File: config.mk
export PLATFORM = ihp-sg13g2
export DESIGN_NAME = ddr_host_frontend
export DESIGN_NICKNAME = d
export VERILOG_FILES = /design/src/rtl/ddr_pkg.sv /design/src/rtl/ddr_req_fifo.sv /design/src/rtl/ddr_host_frontend.sv
export SDC_FILE = /design/constraint.sdc
export NUM_CORES = 2
export LEC_CHECK = 0
export BUFFER_PORTS_ARGS = -buffer_cell sg13g2_buf_2
export CAP_MARGIN = 20
export CELL_PAD_IN_SITES_DETAIL_PLACEMENT = 0
export CELL_PAD_IN_SITES_GLOBAL_PLACEMENT = 1
export CORE_MARGIN = 18
export CORE_UTILIZATION = 40
export CTS_CLUSTER_SIZE = 7
export DETAILED_ROUTE_END_ITERATION = 10
export PLACE_DENSITY_LB_ADDON = 0.1
export SLEW_MARGIN = 20
export SYNTH_ARGS = -nofsm -noshare
export SYNTH_HDL_FRONTEND = slang
export SYNTH_SLANG_ARGS = --single-unit
File: constraint.sdc
create_clock -name CK_t -period 22.9 [get_ports CK_t]
set_input_delay 0 -clock CK_t [delete_from_list [all_inputs] [get_ports CK_t]]
set_output_delay 0 -clock CK_t [all_outputs]
set_load 0.005 [all_outputs]
File: src/rtl/ddr_pkg.sv
// Shared types and encodings for the DDR host front end: address/data
// types, host request codes, burst-length codes and the queued entry.
package ddr_pkg;

  localparam int HOST_ADDR_W = 32;
  localparam int BURST_BEATS = 8;
  localparam int DATA_W      = 512;

  typedef logic [HOST_ADDR_W-1:0] host_address;
  typedef logic [DATA_W-1:0]      write_data;

  // Host request encodings; anything not READ/WRITE is treated as NOP.
  localparam logic [2:0] REQ_NOP   = 3'b000;
  localparam logic [2:0] REQ_READ  = 3'b001;
  localparam logic [2:0] REQ_WRITE = 3'b010;

  // Burst-length mode field encodings.
  localparam logic [2:0] BL_BL8 = 3'd0;
  localparam logic [2:0] BL_BC4 = 3'd1;

  // One request-queue entry.
  typedef struct packed {
    logic [2:0]  req;
    host_address addr;
    write_data   data;
  } req_entry_t;

  // Mode-register fields, kept together so live and pending copies match.
  typedef struct packed {
    logic [2:0] cl;
    logic [1:0] al;
    logic [2:0] bl;
    logic [2:0] cwl;
    logic       rd_pre;
    logic       wr_pre;
  } mode_cfg_t;

  function automatic logic is_rw(input logic [2:0] r);
    return (r == REQ_READ) || (r == REQ_WRITE);
  endfunction

  // Index of the final beat of a burst: BC4 stops after beat 3, all
  // other BL codes run the full eight beats.
  function automatic logic [2:0] last_beat_idx(input logic [2:0] bl);
    return (bl == BL_BC4) ? 3'd3 : 3'd7;
  endfunction

endpackage

File: src/rtl/ddr_req_fifo.sv
// Request queue: power-of-two depth, wrapping pointers carrying one extra
// MSB so full and empty are distinguishable without a separate counter.
module ddr_req_fifo import ddr_pkg::*; #(
  parameter int  QDEPTH  = 4,
  parameter type entry_t = req_entry_t
) (
  input  logic                    clk,
  input  logic                    rst,
  input  logic                    push,
  input  logic                    pop,
  input  entry_t                  push_data,
  output entry_t                  head,
  output logic                    empty,
  output logic                    full,
  output logic [$clog2(QDEPTH):0] count
);

  localparam int PTR_W = $clog2(QDEPTH);

  entry_t           mem [QDEPTH];
  logic [PTR_W:0]   wr_ptr;
  logic [PTR_W:0]   rd_ptr;

  assign empty = (wr_ptr == rd_ptr);
  assign full  = (wr_ptr[PTR_W] != rd_ptr[PTR_W]) &&
                 (wr_ptr[PTR_W-1:0] == rd_ptr[PTR_W-1:0]);
  assign count = wr_ptr - rd_ptr;
  assign head  = mem[rd_ptr[PTR_W-1:0]];

  // Advance pointers; callers only push when there is room and pop when non-empty.
  always_ff @(posedge clk or posedge rst) begin
    if (rst) begin
      wr_ptr <= '0;
      rd_ptr <= '0;
    end else begin
      if (push) wr_ptr <= wr_ptr + 1'b1;
      if (pop)  rd_ptr <= rd_ptr + 1'b1;
    end
  end

  // Storage array; contents are don't-care until written, so no reset.
  always_ff @(posedge clk) begin
    if (push) mem[wr_ptr[PTR_W-1:0]] <= push_data;
  end

endmodule

File: src/rtl/ddr_host_frontend.sv
// DDR host front end: queues host READ/WRITE requests toward the memory
// controller, holds the mode-register copy (deferring updates until the
// datapath is idle) and assembles DIMM read beats into whole bursts.
//
// Handshake: the queue head is offered on cmd_valid/cmd_type/cmd_addr/
// cmd_wdata; a transfer happens on a rising CK_t where cmd_valid && cmd_rdy.
// While cmd_valid && !cmd_rdy the head fields hold steady. cmd_valid never
// depends on cmd_rdy.
module ddr_host_frontend import ddr_pkg::*; #(
  parameter int QDEPTH = 4,
  parameter int BEAT_W = 64
) (
  input  logic                     CK_t,
  input  logic                     reset,
  input  logic [2:0]               request,
  input  logic [HOST_ADDR_W-1:0]   log_addr,
  input  logic [DATA_W-1:0]        wr_data,
  input  logic [2:0]               CL,
  input  logic [2:0]               BL,
  input  logic [2:0]               CWL,
  input  logic [1:0]               AL,
  input  logic                     RD_PRE,
  input  logic                     WR_PRE,
  input  logic                     mrs_update,
  output logic                     busy,
  output logic                     overflow,
  output logic                     cmd_valid,
  input  logic                     cmd_rdy,
  output logic [2:0]               cmd_type,
  output logic [HOST_ADDR_W-1:0]   cmd_addr,
  output logic [DATA_W-1:0]        cmd_wdata,
  output logic [2:0]               cfg_CL,
  output logic [1:0]               cfg_AL,
  output logic [2:0]               cfg_BL,
  output logic [2:0]               cfg_CWL,
  output logic                     cfg_RD_PRE,
  output logic                     cfg_WR_PRE,
  output logic                     mrs_apply,
  input  logic [BEAT_W-1:0]        dimm_data,
  input  logic                     dimm_rd_valid,
  output logic [8*BEAT_W-1:0]      rd_data,
  output logic                     rd_start,
  output logic [1:0]               rd_state
);

  localparam logic [1:0] R_IDLE    = 2'd0;
  localparam logic [1:0] R_COLLECT = 2'd1;
  localparam logic [1:0] R_DONE    = 2'd2;

  localparam int              CNT_W    = $clog2(QDEPTH) + 1;
  localparam logic [CNT_W-1:0] FULL_CNT = CNT_W'(QDEPTH);
  localparam int              OUT_W    = $clog2(QDEPTH + 1);
  localparam logic [OUT_W-1:0] OUT_MAX  = OUT_W'(QDEPTH);

  // ---------------- request queue ----------------
  req_entry_t       fifo_in;
  req_entry_t       fifo_head;
  logic             fifo_empty;
  logic             fifo_full;
  logic [CNT_W-1:0] fifo_count;
  logic [CNT_W-1:0] fifo_count_d;
  logic             req_rw;
  logic             push;
  logic             pop;
  logic             drop;
  logic             mrs_pending;
  logic             mrs_pending_d;

  assign fifo_in = '{req: request, addr: log_addr, data: wr_data};
  assign req_rw  = is_rw(request);
  assign pop     = cmd_valid && cmd_rdy;
  // A full queue still accepts when the head leaves in the same cycle.
  assign push    = req_rw && !mrs_pending && (!fifo_full || pop);
  assign drop    = req_rw && !push;
  assign fifo_count_d = fifo_count + CNT_W'(push) - CNT_W'(pop);

  ddr_req_fifo #(
    .QDEPTH  (QDEPTH),
    .entry_t (req_entry_t)
  ) u_fifo (
    .clk       (CK_t),
    .rst       (reset),
    .push      (push),
    .pop       (pop),
    .push_data (fifo_in),
    .head      (fifo_head),
    .empty     (fifo_empty),
    .full      (fifo_full),
    .count     (fifo_count)
  );

  assign cmd_valid = !fifo_empty;
  assign cmd_type  = fifo_head.req;
  assign cmd_addr  = fifo_head.addr;
  assign cmd_wdata = fifo_head.data;

  // Busy reflects the queue/config state that this edge establishes.
  always_ff @(posedge CK_t or posedge reset) begin
    if (reset) busy <= 1'b0;
    else       busy <= (fifo_count_d == FULL_CNT) || mrs_pending_d;
  end

  // Sticky flag for any READ/WRITE that could not be queued.
  always_ff @(posedge CK_t or posedge reset) begin
    if (reset)     overflow <= 1'b0;
    else if (drop) overflow <= 1'b1;
  end

  // ---------------- outstanding reads ----------------
  logic [OUT_W-1:0] outstanding;
  logic             rd_pop;

  assign rd_pop = pop && (fifo_head.req == REQ_READ);

  // Reads issued but not yet returned; saturates at the queue depth.
  always_ff @(posedge CK_t or posedge reset) begin
    if (reset) begin
      outstanding <= '0;
    end else if (rd_pop && !rd_start) begin
      if (outstanding != OUT_MAX) outstanding <= outstanding + 1'b1;
    end else if (!rd_pop && rd_start) begin
      if (outstanding != '0) outstanding <= outstanding - 1'b1;
    end
  end

  // ---------------- read assembly ----------------
  logic [1:0]          rd_state_q;
  logic [1:0]          rd_state_d;
  logic [2:0]          beat_cnt;
  logic [8*BEAT_W-1:0] asm_q;
  logic [8*BEAT_W-1:0] asm_next;
  logic                beat_ok;
  logic                last_beat;
  mode_cfg_t           cfg_q;

  // Beats are only meaningful while a read is owed and no burst is being handed off.
  assign beat_ok   = dimm_rd_valid && (outstanding != '0) && (rd_state_q != R_DONE);
  assign last_beat = (beat_cnt == last_beat_idx(cfg_q.bl));
  assign rd_start  = (rd_state_q == R_DONE);
  assign rd_state  = rd_state_q;

  // Next burst image: a fresh burst starts from zero so BC4 leaves beats 4-7 clear.
  always_comb begin
    asm_next = (rd_state_q == R_IDLE) ? '0 : asm_q;
    asm_next[beat_cnt*BEAT_W +: BEAT_W] = dimm_data;
  end

  // Read-assembly next state.
  always_comb begin
    rd_state_d = rd_state_q;
    case (rd_state_q)
      R_IDLE:    if (beat_ok) rd_state_d = R_COLLECT;
      R_COLLECT: if (beat_ok && last_beat) rd_state_d = R_DONE;
      R_DONE:    rd_state_d = R_IDLE;
      default:   rd_state_d = R_IDLE;
    endcase
  end

  // State register.
  always_ff @(posedge CK_t or posedge reset) begin
    if (reset) rd_state_q <= R_IDLE;
    else       rd_state_q <= rd_state_d;
  end

  // Beat capture; rd_data is loaded with the finished burst as R_DONE begins.
  always_ff @(posedge CK_t or posedge reset) begin
    if (reset) begin
      beat_cnt <= '0;
      asm_q    <= '0;
      rd_data  <= '0;
    end else if (beat_ok) begin
      asm_q <= asm_next;
      if (rd_state_d == R_DONE) begin
        beat_cnt <= '0;
        rd_data  <= asm_next;
      end else begin
        beat_cnt <= beat_cnt + 1'b1;
      end
    end
  end

  // ---------------- mode registers ----------------
  mode_cfg_t mode_in;
  mode_cfg_t pend_q;
  logic      dp_idle;
  logic      apply_now;
  logic      apply_pend;

  assign mode_in = '{cl: CL, al: AL, bl: BL, cwl: CWL, rd_pre: RD_PRE, wr_pre: WR_PRE};
  // Config may only change with nothing queued, owed or mid-burst.
  assign dp_idle    = fifo_empty && (outstanding == '0) && (rd_state_q == R_IDLE);
  assign apply_now  = mrs_update && dp_idle;
  assign apply_pend = !mrs_update && mrs_pending && dp_idle;

  // Pending flag next value: set by a deferred update, cleared when applied.
  always_comb begin
    mrs_pending_d = mrs_pending;
    if (mrs_update)      mrs_pending_d = !dp_idle;
    else if (apply_pend) mrs_pending_d = 1'b0;
  end

  // Live and pending config, with the one-cycle applied pulse.
  always_ff @(posedge CK_t or posedge reset) begin
    if (reset) begin
      cfg_q       <= '0;
      pend_q      <= '0;
      mrs_pending <= 1'b0;
      mrs_apply   <= 1'b0;
    end else begin
      mrs_pending <= mrs_pending_d;
      mrs_apply   <= apply_now || apply_pend;
      if (apply_now)       cfg_q  <= mode_in;
      else if (apply_pend) cfg_q  <= pend_q;
      if (mrs_update && !dp_idle) pend_q <= mode_in;
    end
  end

  assign cfg_CL     = cfg_q.cl;
  assign cfg_AL     = cfg_q.al;
  assign cfg_BL     = cfg_q.bl;
  assign cfg_CWL    = cfg_q.cwl;
  assign cfg_RD_PRE = cfg_q.rd_pre;
  assign cfg_WR_PRE = cfg_q.wr_pre;

endmodule

==> results.sh <==
export IMPL_drt_iter0_drc=5282
export IMPL_hp_class="in2reg"
export IMPL_layout_drive_gt1_share_pct=14.7
export IMPL_pin_count=1708
export IMPL_worstPathArrival_ns=4.43
export IMPL_synthCells=10800
export IMPL_pwr_share_seq_pct=49.7
export IMPL_post_place_cells=14600
export IMPL_slew_violations=0
export IMPL_final_core_util_pct=51.6
export IMPL_htreeDepth=7
export IMPL_start_kind="register"
export IMPL_synth_ff_type="dfrbpq_1"
export IMPL_synth_area_leader_cell="dfrbpq_1"
export IMPL_p_leak_nw=22900
export IMPL_tap_cells=0
export IMPL_worst_path_stages=11
export IMPL_final_common_cell="dfrbpq_1"
export IMPL_fin_cells=16600
export IMPL_critPathTopFamily="buffers and inverters"
export IMPL_ys_seq_area_share_pct=59.5
export IMPL_finalSetupTns_ns=0
export IMPL_p_sw_share_pct=21.5
export IMPL_ant_nets=0
export IMPL_clock_skew_ns=0.0442
export IMPL_grt_max_degree=17
export IMPL_synth_top_area_share_pct=59.5
export IMPL_netlist_area_um2=268000
export IMPL_rows=216
export IMPL_dr_wl_metal4_um=22500
export IMPL_grt_pass1_vias=110000
export IMPL_vdd_drop_max_mv=1.69
export IMPL_highest_layer="Metal5"
export IMPL_grt_first_pass_wirelength_um=982000
export IMPL_routed_via_density=6.11
export IMPL_crit_type="reg2out"
export IMPL_required_ns=22.90
export IMPL_drc=0
export IMPL_power_switching_mw=4.77
export IMPL_grt_use_total_pct=12.0
export IMPL_wl_metal2_um=344000
export IMPL_relSlewSlack_pct=63.6
export IMPL_fin_crit_ns=4.43
export IMPL_p_clk_share_pct=29.5
export IMPL_dieArea_um2=731000
export IMPL_crit_buf_inv=10
export IMPL_synthDistinctLibCells=37
export IMPL_path_cells="buf_1, buf_1, buf_1, buf_1, buf_1, buf_1, buf_1, buf_1, buf_1, mux4_1, buf_2"
export IMPL_dp_final_hpwl_um=557000
export IMPL_dr_pass1_iters=5
export IMPL_postCtsSetupBuffers=0
export IMPL_powerDensity_nw_per_um2=64.2
export IMPL_maxCapViolations=0
export IMPL_antenna_found_initial=90
export IMPL_combPwrFrac_pct=20.8
export IMPL_violations="max-fanout violations"
export IMPL_grt_overflow=0
export IMPL_p_int_mw=17.3
export IMPL_hold_depth=4
export IMPL_wl_metal3_um=333000
export IMPL_hold_ws_ns=0.194
export IMPL_path_clk_slew_ns=0.02
export IMPL_status="finished, violations left"
export IMPL_die_h_um=855
export IMPL_rsz0062_at_grt="false"
export IMPL_numCtsBuffers=663
export IMPL_yosysWarnings=1
export IMPL_nNetsFinal=17100
export IMPL_drt_total_wl_um=704000
export IMPL_hold_violations=0
export IMPL_cp_slowest_cell="buf_1"
export IMPL_rrSetupSlack_ns=18.63
export IMPL_clk_latency_ns=0.58
export IMPL_vias=101000
export IMPL_end_kind="output port"
export IMPL_max_freq_mhz=226
export IMPL_rr_worst_depth=16
export IMPL_gp_congestion=0.563
export IMPL_finalSetupViolCount=0
export IMPL_cp_max_fo=8
export IMPL_cts_root_buffer="buf_16"
export IMPL_portBuffers=1707
export IMPL_avgRoutedWirePerCell_um=42.5
export IMPL_max_stage_delay_ns=0.40
export IMPL_synthToLayoutAreaGrowth_pct=28.4
export IMPL_final_cell_mix="dfrbpq_1 (3256), mux2_1 (2195), tiehi (2188), buf_2 (1707), buf_1 (1394)"
export IMPL_drv_fanout=4
export IMPL_synth_area_per_cell_um2=24.8
export IMPL_worst_pin_slew_ns=0.912
export IMPL_initial_core_util_pct=40.2
export IMPL_post_cts_resized=0
export IMPL_clock_sinks=3256
export IMPL_synth_seq_cells=3256
export IMPL_finalPower_mw=22.1
export IMPL_hold_buffers=1254
export IMPL_synth_top_cells_by_area="dfrbpq_1 (59%), mux2_1 (15%), mux4_1 (7.8%), buf_1 (2.5%), a21o_1 (2.4%)"
export IMPL_fin_crit_sh_pct=19.3
export IMPL_cts_buffer_depth=5
export IMPL_die_w_um=855
export IMPL_coreArea_um2=668000
export IMPL_worst_path_most_repeated_cell="buf_1"
export IMPL_cts_tree="done"
-- layer usage --
layer	vias to the layer above	track usage (%)
Metal1	50500	-
Metal2	48400	26.9
Metal3	2046	20.8
Metal4	206	0.697
Metal5	-	0.177
-- power by group through the flow --
stage / Clock [mW] / Combinational (mW) / Sequential, mW
after floorplan: 0 / 2.95 / 10.9
after CTS: 6.53 / 4.64 / 11.0
final: 6.52 / 4.61 / 11.0
after detailed placement: 0 / 4.46 / 11.1
after global routing: 6.77 / 4.96 / 11.1
after global placement: 0 / 4.43 / 11.0
-- logic make-up (layout without fill, tap and decap cells) --
kind of cell,count (synthesis),in the layout,share of synthesized area (%)
other cells,1,2195,0.00271
xor+xnor,16,16,0.0866
simple gates,1140,1140,3.51
buf+inv,2050,5612,7.88
compound gates,1597,1597,6.45
flops,3256,3256,59.5
mux,2742,2742,22.6
-- through the flow --
| stage | setup WS [ns] | instance area (um^2) |
|---|---|---|
| after floorplan | 4.82 | 284000 |
| after global placement | 18.95 | 292000 |
| after detailed placement | 18.82 | 292000 |
| after CTS | 18.13 | 344000 |
| after global routing | 17.88 | 345000 |
| final | 18.47 | 345000 |
-- worst paths after layout --
kind,startpoint,to
min,CL[0],cfg_CL[0]$_DFFE_PP0P_
max reg2reg,u_fifo.rd_ptr[0]$_DFFE_PP0P_,u_fifo.mem[1][310]$_DFFE_PP_
max in group asynchronous,reset,u_fifo.wr_ptr[1]$_DFFE_PP0P_
min in group asynchronous,reset,rd_data[74]$_DFFE_PP0P_
max,u_fifo.rd_ptr[0]$_DFFE_PP0P_,cmd_wdata[305]
min reg2reg,u_fifo.mem[0][546]$_DFFE_PP_,u_fifo.mem[0][546]$_DFFE_PP_
-- worst register-to-register path: stages, from the launching register on --
cell	delay (ns)
dfrbpq_1	0.28
xnor2_1	0.15
and2_1	0.14
a21oi_2	0.06
dlygate4sd3_1	0.45
nand3_1	0.18
buf_1	0.31
buf_1	0.23
buf_1	0.25
buf_1	0.31
buf_1	0.26
buf_1	0.26
buf_1	0.26
buf_1	0.27
buf_1	0.25
buf_1	0.27
mux2_1	0.22
-- state kept, by name (all words and copies together), names as in the netlist, 2 cells and up --
register	flops
asm_q	512
beat_cnt	3
cfg_AL	2
cfg_BL	3
cfg_CL	3
cfg_CWL	3
outstanding	3
pend_q	13
rd_data	512
rd_state	2
u_fifo.mem	2188
u_fifo.rd_ptr	3
u_fifo.wr_ptr	3
-- Yosys cell counts, drive strengths merged, types with 5 or more instances --
library cell	number
mux4	547
nand3	524
nor2	22
a21o	513
nor3	12
buf	1523
inv	527
nand2	541
a21oi	520
xnor2	14
nor2b	5
dfrbpq	3256
mux2	2195
and2	17
a22oi	532
o21ai	30
-- final cells by class --
type                            instances  area, um^2
Sequential cell                      3256      160000
Inverter                              527        2870
Tie cell                             2188       15900
Antenna cell                            7        38.1
Fill cell                           35500      324000
Clock inverter                          1        5.44
Multi-Input combinational cell       5495       87600
Clock buffer                          710       32200
Timing Repair Buffer                 4374       46400
Power figures use the tool's default switching activity.
